==> src/rtl/ifu_pkg.sv <==
// Shared types and constants for the instruction fetch unit.
// Bus width, the NOP encoding and the fetch FSM states live here.
package ifu_pkg;

  localparam int unsigned REG_BUS_WIDTH = 32;
  localparam logic [31:0] INST_NOP      = 32'h0000_0013;
  localparam int unsigned STALL_IF      = 1;

  typedef enum logic [1:0] {
    IFU_REQ  = 2'd0,
    IFU_WAIT = 2'd1,
    IFU_HOLD = 2'd2
  } ifu_state_e;

endpackage

==> src/rtl/dff_lrc.sv <==
// Register with synchronous active-low reset, synchronous clear and load enable.
// Clear has priority over load; both restore the reset value.
module dff_lrc #(
  parameter int unsigned       WIDTH   = 32,
  parameter logic [WIDTH-1:0]  RST_VAL = '0
) (
  input  logic             clk,
  input  logic             rst_n,
  input  logic             load_i,
  input  logic             clr_i,
  input  logic [WIDTH-1:0] d_i,
  output logic [WIDTH-1:0] q_o
);

  always_ff @(posedge clk) begin
    if (!rst_n) begin
      q_o <= RST_VAL;
    end else if (clr_i) begin
      q_o <= RST_VAL;
    end else if (load_i) begin
      q_o <= d_i;
    end
  end

endmodule

==> src/rtl/ifu.sv <==
// Instruction fetch unit: owns the PC, runs a single-outstanding fetch on the
// instruction bus and presents the pc/inst pair to the IF/ID register.
module ifu
  import ifu_pkg::*;
#(
  parameter int unsigned      XLEN     = REG_BUS_WIDTH,
  parameter logic [XLEN-1:0]  RESET_PC = '0
) (
  input  logic            clk,
  input  logic            rst_n,
  input  logic [5:0]      stall_i,
  output logic            stallreq_o,
  input  logic            jump_i,
  input  logic [XLEN-1:0] jump_addr_i,
  output logic            ibus_req_o,
  output logic [XLEN-1:0] ibus_addr_o,
  input  logic            ibus_gnt_i,
  input  logic            ibus_rvalid_i,
  input  logic [31:0]     ibus_rdata_i,
  output logic [XLEN-1:0] pc_o,
  output logic [31:0]     inst_o
);

  ifu_state_e      state_q, state_d;
  logic            kill_q, kill_d;
  logic [XLEN-1:0] pc_q, pc_d;
  logic [XLEN-1:0] addr_q, addr_d;
  logic [31:0]     buf_q;

  logic            stall_if;
  logic            in_req, in_wait, in_hold;
  logic            hit;
  logic            valid_inst;
  logic            consume;
  logic [XLEN-1:0] jump_tgt;
  logic            unused_inputs;

  assign stall_if      = stall_i[STALL_IF];
  assign unused_inputs = ^{stall_i[5:2], stall_i[0], jump_addr_i[1:0]};
  assign jump_tgt      = {jump_addr_i[XLEN-1:2], 2'b00};

  assign in_req  = (state_q == IFU_REQ);
  assign in_wait = (state_q == IFU_WAIT);
  assign in_hold = (state_q == IFU_HOLD);

  assign hit        = in_wait && ibus_rvalid_i && !kill_q;
  assign valid_inst = rst_n && (hit || in_hold);
  assign consume    = valid_inst && !stall_if && !jump_i;

  // stallreq_o depends only on state and bus inputs, never on stall_i.
  assign stallreq_o  = !valid_inst;
  assign ibus_req_o  = rst_n && in_req;
  assign ibus_addr_o = addr_q;
  assign pc_o        = pc_q;

  always_comb begin
    inst_o = INST_NOP;
    if (rst_n) begin
      if (hit) begin
        inst_o = ibus_rdata_i;
      end else if (in_hold) begin
        inst_o = buf_q;
      end
    end
  end

  always_comb begin
    state_d = state_q;
    kill_d  = kill_q;

    if (jump_i) begin
      pc_d = jump_tgt;
    end else if (consume) begin
      pc_d = pc_q + XLEN'(4);
    end else begin
      pc_d = pc_q;
    end

    unique case (state_q)
      IFU_REQ: begin
        if (jump_i) begin
          kill_d = 1'b1;
        end
        if (ibus_gnt_i) begin
          state_d = IFU_WAIT;
        end
      end
      IFU_WAIT: begin
        if (ibus_rvalid_i) begin
          kill_d = 1'b0;
          if (kill_q || jump_i || !stall_if) begin
            state_d = IFU_REQ;
          end else begin
            state_d = IFU_HOLD;
          end
        end else if (jump_i) begin
          kill_d = 1'b1;
        end
      end
      IFU_HOLD: begin
        if (jump_i || !stall_if) begin
          state_d = IFU_REQ;
        end
      end
      default: begin
        state_d = IFU_REQ;
      end
    endcase

    // An ungranted request keeps its address even if a redirect moved pc_q;
    // the stale response is then dropped through kill_q.
    if (in_req && !ibus_gnt_i) begin
      addr_d = addr_q;
    end else begin
      addr_d = pc_d;
    end
  end

  always_ff @(posedge clk) begin
    if (!rst_n) begin
      state_q <= IFU_REQ;
      kill_q  <= 1'b0;
      pc_q    <= RESET_PC;
      addr_q  <= RESET_PC;
    end else begin
      state_q <= state_d;
      kill_q  <= kill_d;
      pc_q    <= pc_d;
      addr_q  <= addr_d;
    end
  end

  dff_lrc #(
    .WIDTH   (32),
    .RST_VAL (INST_NOP)
  ) u_inst_buf (
    .clk    (clk),
    .rst_n  (rst_n),
    .load_i (hit && stall_if),
    .clr_i  (in_hold && jump_i),
    .d_i    (ibus_rdata_i),
    .q_o    (buf_q)
  );

  a_addr_stable: assert property (
    @(posedge clk) disable iff (!rst_n)
      (ibus_req_o && !ibus_gnt_i) |=> (ibus_addr_o == $past(ibus_addr_o))
  );

endmodule

==> config.mk <==
export PLATFORM = ihp-sg13g2
export DESIGN_NAME = ifu
export DESIGN_NICKNAME = d
export VERILOG_FILES = /design/src/rtl/ifu_pkg.sv /design/src/rtl/dff_lrc.sv /design/src/rtl/ifu.sv
export SDC_FILE = /design/constraint.sdc
export NUM_CORES = 1
export LEC_CHECK = 0
export BUFFER_PORTS_ARGS = -buffer_cell sg13g2_buf_2
export CAP_MARGIN = 20
export CORE_MARGIN = 24
export CORE_UTILIZATION = 47
export CTS_BUF_LIST = sg13g2_buf_2 sg13g2_buf_4 sg13g2_buf_8
export CTS_CLUSTER_SIZE = 4
export DETAILED_ROUTE_END_ITERATION = 16
export GPL_TIMING_DRIVEN = 0
export PLACE_DENSITY = 0.72
export SKIP_CTS_REPAIR_TIMING = 1
export SYNTH_ARGS = -nofsm -noshare
export SYNTH_HDL_FRONTEND = slang
export SYNTH_HIERARCHICAL = 1
export SYNTH_SLANG_ARGS = --single-unit
==> constraint.sdc <==
create_clock -name clk -period 3.6 [get_ports clk]
set_input_delay 0.18 -clock clk [delete_from_list [all_inputs] [get_ports clk]]
set_output_delay 0.18 -clock clk [all_outputs]
set_load 0.01 [all_outputs]
==> results of run 1 <==
-- through the flow --
step	worst slack, ns	hold WS (ns)	utilization (%)	std cells	area, sq um
after detailed placement	1.49	0.281	60.3	950	12800
after CTS	1.47	0.103	62.6	980	13300
after floorplan	2.19	0.270	-	741	11000
after global routing	1.29	0.106	62.6	980	13300
after global placement	2.05	0.275	58.8	905	12500
final	1.49	0.121	62.6	980	13300
-- critical path: stages (launching register included) --
cell and delay [ns]:
dfrbpq_1 0.21, buf_16 0.09, buf_1 0.15, nand3b_1 0.17
nor2_1 0.07, buf_1 0.17, buf_1 0.15, and2_1 0.12
buf_8 0.09, buf_8 0.07, buf_1 0.20, buf_8 0.14
buf_1 0.17, nand2_1 0.08, a21oi_1 0.09
-- sequential cells by signal, indices dropped and copies added, names as in the netlist --
signal,flops
state_q,2
u_inst_buf/q_o,32
pc_o,32
ibus_addr_o,32
kill_q,1
-- final timing paths --
| path | from | endpoint | slack (ns) | cells after the start |
|---|---|---|---|---|
| max | state_q[0] | u_inst_buf/q_o[25] | 1.49 | 14 |
| min | ibus_rdata_i[19] | u_inst_buf/q_o[19] | 0.12 | 3 |
| max reg2reg | state_q[0] | u_inst_buf/q_o[25] | 1.49 | 14 |
| min reg2reg | ibus_addr_o[23] | ibus_addr_o[23] | 0.29 | 2 |
-- layout make-up --
cell class,count,area [sq um],area share (%)
sequential,99,4850,36.5
multi-input combinational,482,4650,35.0
timing repair buffer,209,1810,13.7
buffer,54,742,5.59
tie,99,719,5.41
clock buffer,17,401,3.02
clock inverter,13,70.8,0.533
inverter,7,38.1,0.287
-- power groups by stage --
stage / clock network (mW) / registers (mW) / logic, mW
2_1_floorplan: 0 / 1.60 / 0.141
5_1_grt: 0.704 / 1.58 / 0.308
3_3_place_gp: 0 / 1.59 / 0.261
4_1_cts: 0.658 / 1.58 / 0.280
6_report: 0.647 / 1.58 / 0.279
3_5_place_dp: 0 / 1.59 / 0.279
-- cells by family (layout without fill, tap and decap cells) --
group | after synthesis | in the layout
AOI/OAI and AO/OA | 133 | 133
xor gates and xnor gates | 11 | 11
buffers and inverters | 61 | 300
DFF | 99 | 99
muxes | 16 | 16
other | 2 | 99
and+or+nand+nor | 322 | 322
-- cells in the mapped netlist, drive strengths merged, types with 7 or more instances --
library cell / count
nor4: 9
buf: 54
nor2: 75
and3: 10
mux2: 16
nand3: 57
nand2: 59
and2: 13
a21o: 10
o21ai: 40
dfrbpq: 99
xor2: 7
a22oi: 30
nor2b: 15
nand2b: 56
a21oi: 50
nand4: 10
or2: 7
inv: 7
-- routing by layer --
layer | vias to the layer above | GRT usage, % | part of all wire (%)
Metal3 | 169 | 14.7 | 44
Metal1 | 2856 | - | -
Metal4 | 0 | 0.171 | 4.3
Metal2 | 2508 | 24.6 | 52
Metal5 | - | 0 | 0
==> impl_metrics.csv, run 1 <==
group,metric,value,unit
place,place_congestion,0.565,
detailed_routing,routed_wirelength,27500,um
floorplan,taps,0,
synth,yosys_warnings,4,
clocking,cts_buffers,17,
synth,synthFlopType,"dfrbpq_1",
place,dp_hpwl,22900,um
timing,tightest_slew,0.287,ns
global_route,grt_pass1_vias,5730,
detailed_routing,wl_metal4,1180,um
synth,ys_top_cells_by_area,"dfrbpq_1 47%, nor2_1 5.3%, nand3_1 5.0%",
synth,synth_compound_area_share,12.8,%
outcome,outcome,"complete, but fails checks",
timing,fin_crit_sh,58.7,%
critical_path,critPathArrivalTime,2.21,ns
timing,fanout_violations,1,
global_route,grt-ovfl-total,0,
cells_and_area,syn_to_final_growth,29.0,%
timing,slew_headroom,88.6,%
clocking,path_clk_slew,0.03,ns
cells_and_area,diodes,0,
worst_hold_path,hold_path_class,"in2reg",
detailed_routing,dr_wl_metal3,12000,um
timing,post-route-min-period,2.11,ns
synth,ys_seq_elements,99,
outcome,violations,"max-fanout violations",
synth,yosysSeqAreaShare,47.1,%
floorplan,chipHeight,196,um
synth,synthXorXnorAreaFrac,1.55,%
detailed_routing,dr.first_iter.drc_count,382,
synth,syn-cell-area,10300,sq um
synth,synthSimpleGateAreaFrac,27.9,%
clocking,cts_tree,"done",
flow_run,max-cap-violations,0,
power_and_ir_drop,power_density,189,nW/um^2
critical_path,cp-start-kind,"register",
cells_and_area,drive_gt1_share,23.2,%
cells_and_area,n_fill_cell,1163,
synth,synthMuxAreaShare,2.87,%
clocking,clock-sinks,99,
timing,skew,0.00552,ns
clocking,insertion_delay,0.24,ns
global_route,antenna_found_initial,0,
power_and_ir_drop,vdd_drop_max,0.00352,V
synth,syn_area_per_cell,16.0,sq um
floorplan,initial_core_util,48.5,%
floorplan,io_pins,173,
cells_and_area,final_common_cell,"buf_2",
floorplan,coreArea,21200,sq um
detailed_routing,ant_nets,0,
power_and_ir_drop,internal_power,2.03,mW
critical_path,required,3.70,ns
timing,hold_viol,0,
critical_path,crit_type,"reg2reg",
power_and_ir_drop,power_frac_comb,11.1,%
place,portBuffers,164,
detailed_routing,drc,0,
detailed_routing,wire_per_inst,28.1,um
floorplan,num_rows,38,
floorplan,die_w,196,um
synth,netlist.area_leader.share,47.1,%
timing,setup_violations,0,
timing,rsz0062_at_grt,"no",
timing,fmax,473,MHz
power_and_ir_drop,switching_share,19.0,%
power_and_ir_drop,p_leak,566,nW
clocking,cts_root_buffer,"buf_8",
timing,tns,0,ns
detailed_routing,first_pass_iters,5,
power_and_ir_drop,p_total,2.51,mW
power_and_ir_drop,p_clk_share,25.8,%
power_and_ir_drop,power_switching,0.476,mW
synth,synth_comb_area_leader,"simple AND/OR/NAND/NOR gates",
synth,synth_cell_types,38,
detailed_routing,via_per_inst,5.65,
synth,synth_largest_area_cell,"dfrbpq_1",
detailed_routing,wl_metal2,14300,um
global_route,grt_pass1_wl,41400,um
timing,drv_slew,0,
global_route,grt_max_degree,17,
cells_and_area,layout_common_cells,"165 x buf_2, 99 x dfrbpq_1, 99 x tiehi",
clocking,cts_max_path_buffers,2,
synth,syn_inst,644,
power_and_ir_drop,seqPwrFrac,63.0,%
detailed_routing,vias,5533,
cells_and_area,nets,1044,
global_route,gr-usage-all-layers,9.58,%
critical_path,end_kind,"register",
critical_path,crit_path_max_fanout,8,
floorplan,design.die.area,38400,sq um
clocking,htreeDepth,4,
Power figures use the tool's default switching activity.
==> inputs of run 2 (changes only) <==
clock period = 2.15 ns   (was 3.6 ns; I/O delays follow)
==> run 2 against run 1 <==
  * The flow still finishes with violations (max-fanout violations)
  * Clock skew barely moved
  * Core utilization barely moved
  * Die area is the same
  * Highest routed layer unchanged
  * Global-route usage is the same
  * Power rose by 67%
  * Via count is 0.18% higher
  * Worst setup slack got worse by 1.3 ns
  * Largest power group unchanged
  * Critical path type unchanged
  * Sequential power grew 68%
  * Maximum frequency rose by 7.6%
  * Non-clock buffer count is the same
  * Clock-buffer cell count did not move
  * Critical path depth unchanged
==> impl_metrics.csv, run 2 (synthesis gave the netlist of run 1 again) <==
group,metric,value,unit
critical_path,crit_type,"reg2reg",
place,dpl_cell_area,12800,sq um
timing,hold_viol,0,
outcome,violations,"max-fanout violations",
detailed_routing,ant_nets,0,
global_route,grt_pass1_vias,5730,
detailed_routing,first_pass_iters,5,
floorplan,initial_core_util,48.5,%
cells_and_area,final_common_cell,"buf_2",
power_and_ir_drop,power_density,316,nW/um^2
floorplan,chipHeight,196,um
timing,drv_slew,0,
floorplan,design.die.area,38400,sq um
place,place_congestion,0.565,
detailed_routing,via_per_inst,5.66,
cells_and_area,n_fill_cell,1162,
cells_and_area,utilization,62.6,%
cells_and_area,syn_to_final_growth,29.1,%
detailed_routing,dr_wl_metal3,12100,um
detailed_routing,dr.first_iter.drc_count,394,
detailed_routing,vias,5543,
global_route,grt_max_degree,17,
worst_hold_path,hold_path_class,"in2reg",
global_route,gr-usage-all-layers,9.58,%
timing,skew,0.00543,ns
global_route,grt_pass1_wl,41400,um
cells_and_area,nets,1044,
cells_and_area,drive_gt1_share,23.4,%
clocking,cts_max_path_buffers,2,
timing,holdWs,0.0482,ns
power_and_ir_drop,vdd_drop_max,0.00590,V
clocking,cts_tree,"done",
timing,rsz0062_at_grt,"no",
floorplan,coreArea,21200,sq um
timing,tightest_slew,0.287,ns
outcome,outcome,"complete, but fails checks",
clocking,insertion_delay,0.24,ns
cells_and_area,diodes,0,
cells_and_area,fin_area,13300,sq um
floorplan,io_pins,173,
critical_path,crit_path_max_fanout,8,
timing,fanout_violations,1,
critical_path,cp-start-kind,"register",
place,portBuffers,164,
cells_and_area,multi_input_area,4650,sq um
clocking,clock-sinks,99,
timing,setup_violations,0,
detailed_routing,wl_metal4,1060,um
timing,post-route-min-period,1.96,ns
floorplan,num_rows,38,
floorplan,die_w,196,um
global_route,grt-ovfl-total,0,
floorplan,taps,0,
power_and_ir_drop,p_leak,566,nW
critical_path,required,2.25,ns
clocking,cts_buffers,17,
detailed_routing,wl_metal2,14500,um
clocking,htreeDepth,4,
critical_path,end_kind,"register",
timing,fin_crit_sh,91.4,%
clocking,path_clk_slew,0.03,ns
place,place_ws,0.0377,ns
detailed_routing,drc,0,
global_route,antenna_found_initial,0,
timing,fmax,509,MHz
timing,layout_setup_ws,0.185,ns
place,dp_hpwl,22900,um
clocking,cts_root_buffer,"buf_8",
cells_and_area,layout_common_cells,"167 x buf_2, 99 x dfrbpq_1, 99 x tiehi",
timing,slew_headroom,88.6,%
detailed_routing,routed_wirelength,27600,um
flow_run,max-cap-violations,0,
critical_path,critPathArrivalTime,2.07,ns
timing,tns,0,ns
cells_and_area,regArea,4850,sq um
detailed_routing,wire_per_inst,28.2,um
## run 2: changes by cell type in the layout (fill, tap and decap cells not counted)
cell,delta
buf_1,-2
buf_2,+2
## run 2: critical path, stage by stage, from the launching register on
cell and delay (ns):
dfrbpq_1 0.21, buf_16 0.09, buf_1 0.15, nand3b_1 0.17, nor2_1 0.08, buf_2 0.13, buf_1 0.12, and2_1 0.12
buf_8 0.09, buf_8 0.07, buf_2 0.14, buf_8 0.11, buf_1 0.17, nand2_1 0.08, a21oi_1 0.09
## run 2: final timing paths
check | cells after the start | start | end | slack (ns)
setup / recovery | 14 | state_q[0] | u_inst_buf/q_o[25] | 0.19
setup reg to reg | 14 | state_q[0] | u_inst_buf/q_o[25] | 0.19
hold reg to reg | 2 | ibus_addr_o[23] | ibus_addr_o[23] | 0.29
hold / removal | 3 | ibus_rdata_i[19] | u_inst_buf/q_o[19] | 0.05
## run 2: stage by stage
stage,power (mW),std cells
after CTS,4.22,980
after detailed placement,3.14,950
after global routing,4.35,980
after floorplan,2.91,741
after global placement,3.10,905
final,4.20,980
## run 2: layout make-up
type                       count  share of cell area, %
timing repair buffer         209                   13.7
buffer                        54                   5.60
inverter                       7                  0.287
sequential                    99                   36.5
clock inverter                13                  0.533
multi-input combinational    482                   35.0
clock buffer                  17                   3.02
tie                           99                   5.41
## run 2: metal layers
layer / vias to the layer above / part of all wire, % / global-route usage (%)
Metal4: 0 / 3.9 / 0.171
Metal3: 159 / 44 / 14.7
Metal5: - / 0 / 0
Metal2: 2530 / 52 / 24.6
Metal1: 2854 / - / -
## run 2: power by group
group	internal (mW)	switching (mW)
Clock	0.595	0.488
Sequential	2.60	0.0481
Combinational	0.207	0.261
